--- config.mk ---
export PLATFORM = asap7
export DESIGN_NAME = deparser
export DESIGN_NICKNAME = d
export VERILOG_FILES = /design/src/rtl/deparser.sv
export SDC_FILE = /design/constraint.sdc
export NUM_CORES = 1
export LEC_CHECK = 0
export ABC_AREA = 1
export BUFFER_PORTS_ARGS = -buffer_cell BUFx2_ASAP7_75t_R
export CAP_MARGIN = 20
export CORE_UTILIZATION = 30
export CORNER = WC
export DETAILED_ROUTE_END_ITERATION = 12
export MAX_ROUTING_LAYER = M5
export PLACE_DENSITY = 0.47
export SETUP_SLACK_MARGIN = 5.0
export SYNTH_ARGS = -nofsm -noshare
export SYNTH_HDL_FRONTEND = slang
export SYNTH_SLANG_ARGS = --single-unit
--- constraint.sdc ---
# times in ps, capacitances in fF
create_clock -name clk -period 2300 [get_ports clk]
set_clock_uncertainty 20 [all_clocks]
set_input_delay 460 -clock clk [delete_from_list [all_inputs] [get_ports clk]]
set_output_delay 460 -clock clk [all_outputs]
set_load 5 [all_outputs]
--- src/rtl/deparser.sv ---
// Packet deparser: copies each present header, in header-id order, from its parsed
// source address into a contiguous output buffer in chunks of up to 4 bytes.
module deparser #(
  parameter int          NUM_HEADERS = 2,
  parameter logic [31:0] NO_HEADER   = 32'hFFFF_FFFF
) (
  input  logic                      clk,
  input  logic                      rst,
  input  logic                      start_i,
  input  logic [31:0]               out_addr_i,
  input  logic [32*NUM_HEADERS-1:0] hdr_addrs_i,
  input  logic                      mod_start_i,
  input  logic [31:0]               mod_hdr_id_i,
  input  logic [31:0]               mod_hdr_len_i,
  output logic                      mem_ce_o,
  output logic                      mem_we_o,
  output logic [31:0]               mem_addr_o,
  output logic [3:0]                mem_width_o,
  output logic [31:0]               mem_data_o,
  input  logic [31:0]               mem_data_i,
  output logic                      ready_o,
  output logic [31:0]               out_len_o
);

  localparam int IDX_W = $clog2(NUM_HEADERS + 1);

  typedef enum logic [2:0] {FREE, SCAN, READ, WRITE, DONE} state_e;

  state_e            state_q, state_d;
  logic [31:0]       lenTab_q [NUM_HEADERS];
  logic [31:0]       lenTab_d [NUM_HEADERS];
  logic [31:0]       hdrAddr_q [NUM_HEADERS];
  logic [31:0]       hdrAddr_d [NUM_HEADERS];
  logic [31:0]       outBase_q, outBase_d;
  logic [IDX_W-1:0]  idx_q, idx_d;
  logic [31:0]       outOff_q, outOff_d;
  logic [31:0]       src_q, src_d;
  logic [31:0]       rem_q, rem_d;
  logic [3:0]        width_q, width_d;
  logic              memCe_q, memCe_d;
  logic              memWe_q, memWe_d;
  logic [31:0]       memAddr_q, memAddr_d;
  logic [3:0]        memWidth_q, memWidth_d;
  logic [31:0]       memData_q, memData_d;
  logic              ready_q, ready_d;
  logic [31:0]       outLen_q, outLen_d;
  logic [31:0]       curAddr, curLen;

  function automatic logic [3:0] chunkWidth(input logic [31:0] r);
    return (r >= 32'd4) ? 4'd4 : r[3:0];
  endfunction

  always_ff @(posedge clk or posedge rst) begin
    if (rst) begin
      state_q    <= FREE;
      for (int i = 0; i < NUM_HEADERS; i++) begin
        lenTab_q[i]  <= '0;
        hdrAddr_q[i] <= '0;
      end
      outBase_q  <= '0;
      idx_q      <= '0;
      outOff_q   <= '0;
      src_q      <= '0;
      rem_q      <= '0;
      width_q    <= '0;
      memCe_q    <= 1'b0;
      memWe_q    <= 1'b0;
      memAddr_q  <= '0;
      memWidth_q <= '0;
      memData_q  <= '0;
      ready_q    <= 1'b0;
      outLen_q   <= '0;
    end else begin
      state_q    <= state_d;
      lenTab_q   <= lenTab_d;
      hdrAddr_q  <= hdrAddr_d;
      outBase_q  <= outBase_d;
      idx_q      <= idx_d;
      outOff_q   <= outOff_d;
      src_q      <= src_d;
      rem_q      <= rem_d;
      width_q    <= width_d;
      memCe_q    <= memCe_d;
      memWe_q    <= memWe_d;
      memAddr_q  <= memAddr_d;
      memWidth_q <= memWidth_d;
      memData_q  <= memData_d;
      ready_q    <= ready_d;
      outLen_q   <= outLen_d;
    end
  end

  // Each chunk is a read presented on one edge and the matching write on the next;
  // the write data is whatever the memory returned during the read cycle.
  always_comb begin
    state_d    = state_q;
    lenTab_d   = lenTab_q;
    hdrAddr_d  = hdrAddr_q;
    outBase_d  = outBase_q;
    idx_d      = idx_q;
    outOff_d   = outOff_q;
    src_d      = src_q;
    rem_d      = rem_q;
    width_d    = width_q;
    memCe_d    = memCe_q;
    memWe_d    = memWe_q;
    memAddr_d  = memAddr_q;
    memWidth_d = memWidth_q;
    memData_d  = memData_q;
    ready_d    = ready_q;
    outLen_d   = outLen_q;
    curAddr    = '0;
    curLen     = '0;
    for (int i = 0; i < NUM_HEADERS; i++) begin
      if (idx_q == IDX_W'(i)) begin
        curAddr = hdrAddr_q[i];
        curLen  = lenTab_q[i];
      end
    end

    case (state_q)
      FREE: begin
        if (mod_start_i) begin
          for (int i = 0; i < NUM_HEADERS; i++) begin
            if (mod_hdr_id_i == 32'(i)) lenTab_d[i] = mod_hdr_len_i;
          end
        end else if (start_i) begin
          for (int i = 0; i < NUM_HEADERS; i++) begin
            hdrAddr_d[i] = hdr_addrs_i[32*i +: 32];
          end
          outBase_d = out_addr_i;
          idx_d     = '0;
          outOff_d  = '0;
          ready_d   = 1'b0;
          outLen_d  = '0;
          state_d   = SCAN;
        end
      end
      SCAN: begin
        if (idx_q == IDX_W'(NUM_HEADERS)) begin
          memCe_d  = 1'b0;
          ready_d  = 1'b1;
          outLen_d = outOff_q;
          state_d  = DONE;
        end else if (curAddr == NO_HEADER || curLen == 32'd0) begin
          idx_d   = idx_q + 1'b1;
          memCe_d = 1'b0;
        end else begin
          src_d      = curAddr;
          rem_d      = curLen;
          width_d    = chunkWidth(curLen);
          memCe_d    = 1'b1;
          memWe_d    = 1'b0;
          memAddr_d  = curAddr;
          memWidth_d = chunkWidth(curLen);
          state_d    = WRITE;
        end
      end
      WRITE: begin
        memCe_d    = 1'b1;
        memWe_d    = 1'b1;
        memAddr_d  = outBase_q + outOff_q;
        memWidth_d = width_q;
        memData_d  = mem_data_i;
        src_d      = src_q + {28'd0, width_q};
        outOff_d   = outOff_q + {28'd0, width_q};
        rem_d      = rem_q - {28'd0, width_q};
        if (rem_q == {28'd0, width_q}) begin
          idx_d   = idx_q + 1'b1;
          state_d = SCAN;
        end else begin
          state_d = READ;
        end
      end
      READ: begin
        width_d    = chunkWidth(rem_q);
        memCe_d    = 1'b1;
        memWe_d    = 1'b0;
        memAddr_d  = src_q;
        memWidth_d = chunkWidth(rem_q);
        state_d    = WRITE;
      end
      DONE: begin
        if (!start_i) begin
          ready_d = 1'b0;
          state_d = FREE;
        end
      end
      default: state_d = FREE;
    endcase
  end

  assign mem_ce_o    = memCe_q;
  assign mem_we_o    = memWe_q;
  assign mem_addr_o  = memAddr_q;
  assign mem_width_o = memWidth_q;
  assign mem_data_o  = memData_q;
  assign ready_o     = ready_q;
  assign out_len_o   = outLen_q;

endmodule

==> flow_metrics.py, run 1 <==
metrics = {
    "timing": {
        "period_minus_slack_ps": 1213,
        "period_share_pct": 52.7,
        "slew_headroom_pct": 21.5,
        "drv_slew": 0,
        "worst_slew_pin_slew_ps": 251,
        "setup_violations": 0,
        "tns_ps": 0,
        "fmax_mhz": 824,
        "grt_setup_unrepaired": "false",
        "hold_viol": 0,
    },
    "critical_path": {
        "criticalPathCategory": "reg2reg",
        "path_max_fanout": 61,
        "worstPathArrival_ps": 1315,
        "required_ps": 2402,
        "critPathCaptureType": "flop",
        "critPathLaunchType": "flop",
        "r2r_cells": 15,
    },
    "clocking": {
        "clockBufferDepth": 3,
        "cts_setup_buffers": 0,
        "ctsRootBufferMaster": "BUFx8",
        "clk_latency_ps": 143,
        "hold_buffers": 0,
        "clk_pin_slew_ps": 24,
        "cts_inserted_buffers": 25,
        "cts_resized": 0,
        "htreeDepth": 1,
        "cts_tree": "done",
        "cts_sinks": 366,
    },
    "placed_design": {
        "detailedPlacementHpwl_mm": 7.65,
        "place.gp.congestion": 0.628,
        "port_buffers": 297,
    },
    "drt": {
        "ant_nets": 0,
        "drt_pass1_iterations": 4,
        "drc_errors": 0,
        "via_per_inst": 6.96,
        "drt_wl_total_mm": 9.96,
        "vias": 25700,
        "drt_iter0_markers": 515,
        "wire_per_inst_um": 2.70,
    },
    "synth": {
        "syn_avg_cell_area_um2": 0.128,
        "async_flop_share_pct": 100,
        "ys_seq_elements": 366,
        "synth_cell_types": 39,
        "yosysTopAreaCellShare_pct": 38.9,
        "synth_top_area_cell": "DFFASRHQNx1",
        "synthTopCellsByArea": "DFFASRHQNx1 39%, NAND2x1 8.2%, NOR2x1 7.8%",
        "ys.warnings.count": 1,
        "ys_seq_area_share_pct": 38.9,
        "syn_area_um2": 357,
        "synth_ff_type": "DFFASRHQNx1",
        "synth_cells": 2788,
    },
    "finish": {
        "fin_nets": 3557,
        "post-route-util_pct": 34.3,
        "drive_gt1_share_pct": 18.2,
        "layout_common_cells": "379 x INVx1, 366 x DFFASRHQNx1, 366 x TIEHIx1, 336 x NAND2x1, 320 x NOR2x1",
        "final_common_cell": "INVx1",
        "area_delta_synth_final_pct": 13.7,
        "diodes": 0,
    },
    "global_routing": {
        "grt_max_degree": 66,
        "grt.total_usage_pct": 11.4,
        "grt_pass1_wl_mm": 14.5,
        "grt_pass1_vias": 22900,
        "overflow": 0,
    },
    "power_and_ir_drop": {
        "internal_power_w": 0.000174,
        "vdd_drop_max_v": 0.000504,
        "comb_power_share_pct": 7.9,
        "p_sw_w": 0.0000704,
        "seq_power_share_pct": 41.7,
        "p_sw_share_pct": 28.2,
        "power_density_nw_per_um2": 615,
        "pwr-share-clk_pct": 50.4,
        "power.leakage_nw": 4710,
    },
    "floorplanning": {
        "fp.dieW_um": 36.5,
        "dieArea_um2": 1330,
        "die_h_um": 36.5,
        "initial_core_util_pct": 30.2,
        "rows": 127,
        "io_pins": 299,
        "coreArea_um2": 1180,
    },
    "run": {
        "drv_cap": 0,
    },
    "hold_path": {
        "hold_path_class": "reg2reg",
        "min_path_cells": 1,
    },
    "outcome": {
        "outcome": "completed",
    },
}
Yosys cell counts (2+ instances only):
cell,number
AND2x2,95
AO22x1,27
XNOR2x2,24
AOI22x1,9
OA211x2,2
NAND3x1,31
DFFASRHQNx1,366
OR4x1,11
XOR2x2,66
BUFx2,135
NOR3x1,28
BUFx6f,3
AND3x1,204
NAND2x1,336
OAI21x1,206
AO32x1,13
BUFx4f,2
OR3x1,22
OAI22x1,11
BUFx3,16
AOI21x1,93
OR2x2,5
OA21x2,24
MAJx2,10
AO21x1,312
AO221x1,2
FAx1,7
NOR2x1,320
NOR2x2,2
AND4x1,15
INVx1,383
kinds of logic (layout without fill, tap and decap cells):
| logic type | Yosys count | after routing | share of synthesized area (%) |
|---|---|---|---|
| xor gates and xnor gates | 90 | 90 | 4.05 |
| AOI/OAI and AO/OA | 699 | 699 | 20.5 |
| DFF | 366 | 366 | 38.9 |
| adders and majority gates | 17 | 17 | 0.768 |
| and+or+nand+nor | 1073 | 1073 | 27.7 |
| other | 2 | 367 | 0.0245 |
| buffers and inverters | 541 | 760 | 8.08 |
registers in the layout, indices dropped and copies added, names as in the netlist:
signal and count:
mem_ce_o 1, width_q 3, ready_o 1, lenTab_q 64
rem_q 32, mem_width_o 3, mem_data_o 32, outOff_q 32
src_q 32, idx_q 2, mem_we_o 1, out_len_o 32
mem_addr_o 32, hdrAddr_q 64, state_q 3, outBase_q 32
metrics by stage:
| step | power [W] | setup WS, ps | std cells | area (µm²) | hold slack (ps) |
|---|---|---|---|---|---|
| floorplan | 0.000121 | 29.3 | 3153 | 373 | 59.1 |
| global placement | 0.000126 | 1082 | 3645 | 395 | 62.5 |
| detailed placement | 0.000126 | 1079 | 3645 | 395 | 62.2 |
| CTS | 0.000253 | 1077 | 3690 | 406 | 62.4 |
| global route | 0.000258 | 1018 | 3690 | 406 | 64.9 |
| finish | 0.000249 | 1087 | 3690 | 406 | 62.7 |
cell type report:
cell class,instances,area [µm²]
fillers,6106,776
multi-input cells,1879,189
flip-flops and latches,366,139
repair buffers,330,24.7
inverters,385,17.1
tie cells,367,16.1
well taps,318,9.27
clock buffers,31,8.72
clock inverters,14,1.87
metal layers:
| layer | vias up | GRT usage [%] | routed length (µm) |
|---|---|---|---|
| M1 | 9719 | - | - |
| M2 | 14700 | 22.1 | 4370 |
| M3 | 1031 | 17.3 | 4700 |
| M4 | 236 | 1.55 | 562 |
| M5 | 0 | 1.77 | 323 |
| M6 | 0 | - | 0 |
| M7 | - | - | 0 |
final timing paths:
check	startpoint	to	slack [ps]
worst min-delay path	src_q[1]$_DFFE_PP0P_	src_q[1]$_DFFE_PP0P_	63
worst min register to register	src_q[1]$_DFFE_PP0P_	src_q[1]$_DFFE_PP0P_	63
min in group asynchronous	rst	hdrAddr_q[27]$_DFFE_PP0P_	339
max in group asynchronous	rst	out_len_o[0]$_DFFE_PP0P_	1544
worst max register to register	idx_q[0]$_DFFE_PP0P_	src_q[19]$_DFFE_PP0P_	1087
worst max-delay path	idx_q[0]$_DFFE_PP0P_	src_q[19]$_DFFE_PP0P_	1087
critical path, cell delays in order, from the launching register on:
cell and delay (ps):
DFFASRHQNx1 176, NAND2x2 107, BUFx2 146, NOR2x1 51
NOR2x1 36, NAND2x1 21, NOR2x1 23, NAND2x1 17
NOR2x1 36, NAND3x1 27, AOI21x1 20, BUFx2 114
NOR2x2 149, BUFx5 138, NAND2x1 51, OAI21x1 24
power groups by stage:
stage                     registers, W  clock network (W)  logic [W]
after floorplan               0.000109                  0  0.0000126
after global placement        0.000106                  0  0.0000198
after detailed placement      0.000106                  0  0.0000198
after CTS                     0.000104           0.000129  0.0000198
after global routing          0.000104           0.000133  0.0000209
final                         0.000104           0.000126  0.0000197
Note: power is estimated with default switching activity, not from simulation.
==> run 2: changes to the inputs <==
--- a/config.mk
+++ b/config.mk
@@ -12,7 +12,7 @@
 export CORNER = WC
 export DETAILED_ROUTE_END_ITERATION = 12
 export MAX_ROUTING_LAYER = M5
-export PLACE_DENSITY = 0.47
+export PLACE_DENSITY = 0.45
 export SETUP_SLACK_MARGIN = 5.0
 export SYNTH_ARGS = -nofsm -noshare
 export SYNTH_HDL_FRONTEND = slang
==> constraint.sdc (replaced) <==
# times in ps, capacitances in fF
create_clock -name clk -period 1195 [get_ports clk]
set_clock_uncertainty 20 [all_clocks]
set_input_delay 239 -clock clk [delete_from_list [all_inputs] [get_ports clk]]
set_output_delay 239 -clock clk [all_outputs]
set_load 5 [all_outputs]
==> run 2 against run 1 <==
Power grew 93%. Largest cell class unchanged. Largest power group unchanged. Flip-flop and latch count is the same. Critical path type unchanged. Non-clock buffer count grew 3. Combinational power grew 74%. Sequential power grew 91%. Clock power grew 96%.
==> flow_metrics.py, run 2 (same netlist as run 1, synthesis figures left out) <==
metrics = {
    "floorplanning": {
        "initial_core_util_pct": 30.2,
        "coreArea_um2": 1180,
        "die_h_um": 36.5,
        "dieArea_um2": 1330,
        "rows": 127,
        "io_pins": 299,
        "fp.dieW_um": 36.5,
    },
    "drt": {
        "drt_iter0_markers": 488,
        "ant_nets": 0,
        "drt_pass1_iterations": 4,
        "vias": 25800,
        "wire_per_inst_um": 2.71,
        "via_per_inst": 6.98,
        "drt_wl_total_mm": 9.99,
        "drc_errors": 0,
    },
    "critical_path": {
        "critPathLaunchType": "flop",
        "critPathTopFamily": "simple AND/OR/NAND/NOR gates",
        "critPathCaptureType": "flop",
        "cp_common_cell": "NAND2x1",
        "path_max_fanout": 29,
        "required_ps": 1282,
        "worstPathArrival_ps": 1050,
        "cp_slowest_stage_delay_ps": 112,
        "crit_buf_inv": 3,
        "cp_cell_sequence": "BUFx2 > NAND2x2 > BUFx3 > NOR2x1 > NOR2x1 > NAND2x1 > NOR2x1 > NAND2x1 > NOR2x1 > NAND2x1 > OAI21x1 > AO21x1 > BUFx2 > NAND2x1 > NAND2x1",
        "slowest_stage": "DFFASRHQNx1",
        "criticalPathCategory": "reg2reg",
    },
    "finish": {
        "drive_gt1_share_pct": 18.3,
        "layout_common_cells": "379 x INVx1, 366 x DFFASRHQNx1, 366 x TIEHIx1, 336 x NAND2x1, 320 x NOR2x1",
        "top_regs": "hdrAddr_q: 64 flops, lenTab_q: 64 flops",
        "final_common_cell": "INVx1",
        "multiInputGateArea_um2": 189,
        "regArea_um2": 139,
        "area_delta_synth_final_pct": 13.8,
        "fillers": 6202,
        "diodes": 0,
        "fin_nets": 3560,
        "design_area_um2": 406,
    },
    "clocking": {
        "clk_latency_ps": 144,
        "cts_tree": "done",
        "cts_setup_buffers": 0,
        "cts_sinks": 366,
        "cts_inserted_buffers": 25,
        "cts_resized": 0,
        "clk_pin_slew_ps": 26,
        "htreeDepth": 1,
        "ctsRootBufferMaster": "BUFx8",
        "hold_buffers": 0,
        "clockBufferDepth": 3,
    },
    "timing": {
        "fmax_mhz": 1040,
        "tns_ps": 0,
        "setup_violations": 0,
        "slew_headroom_pct": 17.3,
        "worst_slew_pin_slew_ps": 265,
        "grt_setup_unrepaired": "false",
        "worst_slack_ps": 232,
        "period_share_pct": 80.6,
        "period_minus_slack_ps": 963,
        "drv_slew": 0,
        "whs_ps": 61.9,
        "hold_viol": 0,
    },
    "placed_design": {
        "place_ws_ps": 227,
        "place_area_um2": 395,
        "place.gp.congestion": 0.642,
        "detailedPlacementHpwl_mm": 7.57,
        "port_buffers": 297,
    },
    "power_and_ir_drop": {
        "vdd_drop_max_v": 0.000814,
        "finalPower_w": 0.000481,
        "power_density_nw_per_um2": 1180,
        "power.leakage_nw": 4740,
    },
    "run": {
        "drv_cap": 0,
    },
    "hold_path": {
        "hold_path_class": "reg2reg",
    },
    "global_routing": {
        "overflow": 0,
        "grt_pass1_vias": 23300,
        "grt.total_usage_pct": 11.5,
        "grt_pass1_wl_mm": 14.6,
        "grt_max_degree": 83,
    },
    "outcome": {
        "outcome": "completed",
    },
}
## run 2: per-stage QoR
stage                     util (%)  std cells
final                         34.4       3693
after global routing          34.4       3693
after CTS                     34.4       3693
after detailed placement      33.5       3648
after global placement        33.5       3648
after floorplan                  -       3153
## run 2: area by class of cell
class | instances | share of cell area (%)
inverters | 385 | 4.21
tie cells | 367 | 3.95
clock buffers | 36 | 2.33
clock inverters | 9 | 0.291
flip-flops and latches | 366 | 34.2
well taps | 318 | 2.28
multi-input cells | 1879 | 46.6
repair buffers | 333 | 6.19
## run 2: path summary, 6_finish.rpt
path,startpoint,endpoint,depth (start not counted),slack (ps)
max,idx_q[0]$_DFFE_PP0P_,src_q[29]$_DFFE_PP0P_,15,232
min,src_q[14]$_DFFE_PP0P_,src_q[14]$_DFFE_PP0P_,1,62
max reg2reg,idx_q[0]$_DFFE_PP0P_,src_q[29]$_DFFE_PP0P_,15,232
min reg2reg,src_q[14]$_DFFE_PP0P_,src_q[14]$_DFFE_PP0P_,1,62
max in group asynchronous,rst,out_len_o[20]$_DFFE_PP0P_,3,833
min in group asynchronous,rst,src_q[16]$_DFFE_PP0P_,2,108
## run 2: layer usage
layer	wire length, µm	vias up	global-route usage (%)
M2	4320	14900	21.7
M1	-	9725	-
M7	0	-	-
M3	4830	933	17.8
M5	311	0	1.67
M4	530	251	1.68
M6	0	0	-
## run 2: power breakdown
group / internal (W) / switching, W / leakage [nW] / total (W)
Combinational: 0.0000103 / 0.0000203 / 3650 / 0.0000343
Clock: 0.000134 / 0.000113 / 220 / 0.000247
Sequential: 0.000198 / 0.000000372 / 871 / 0.000199
Total: 0.000343 / 0.000133 / 4740 / 0.000481
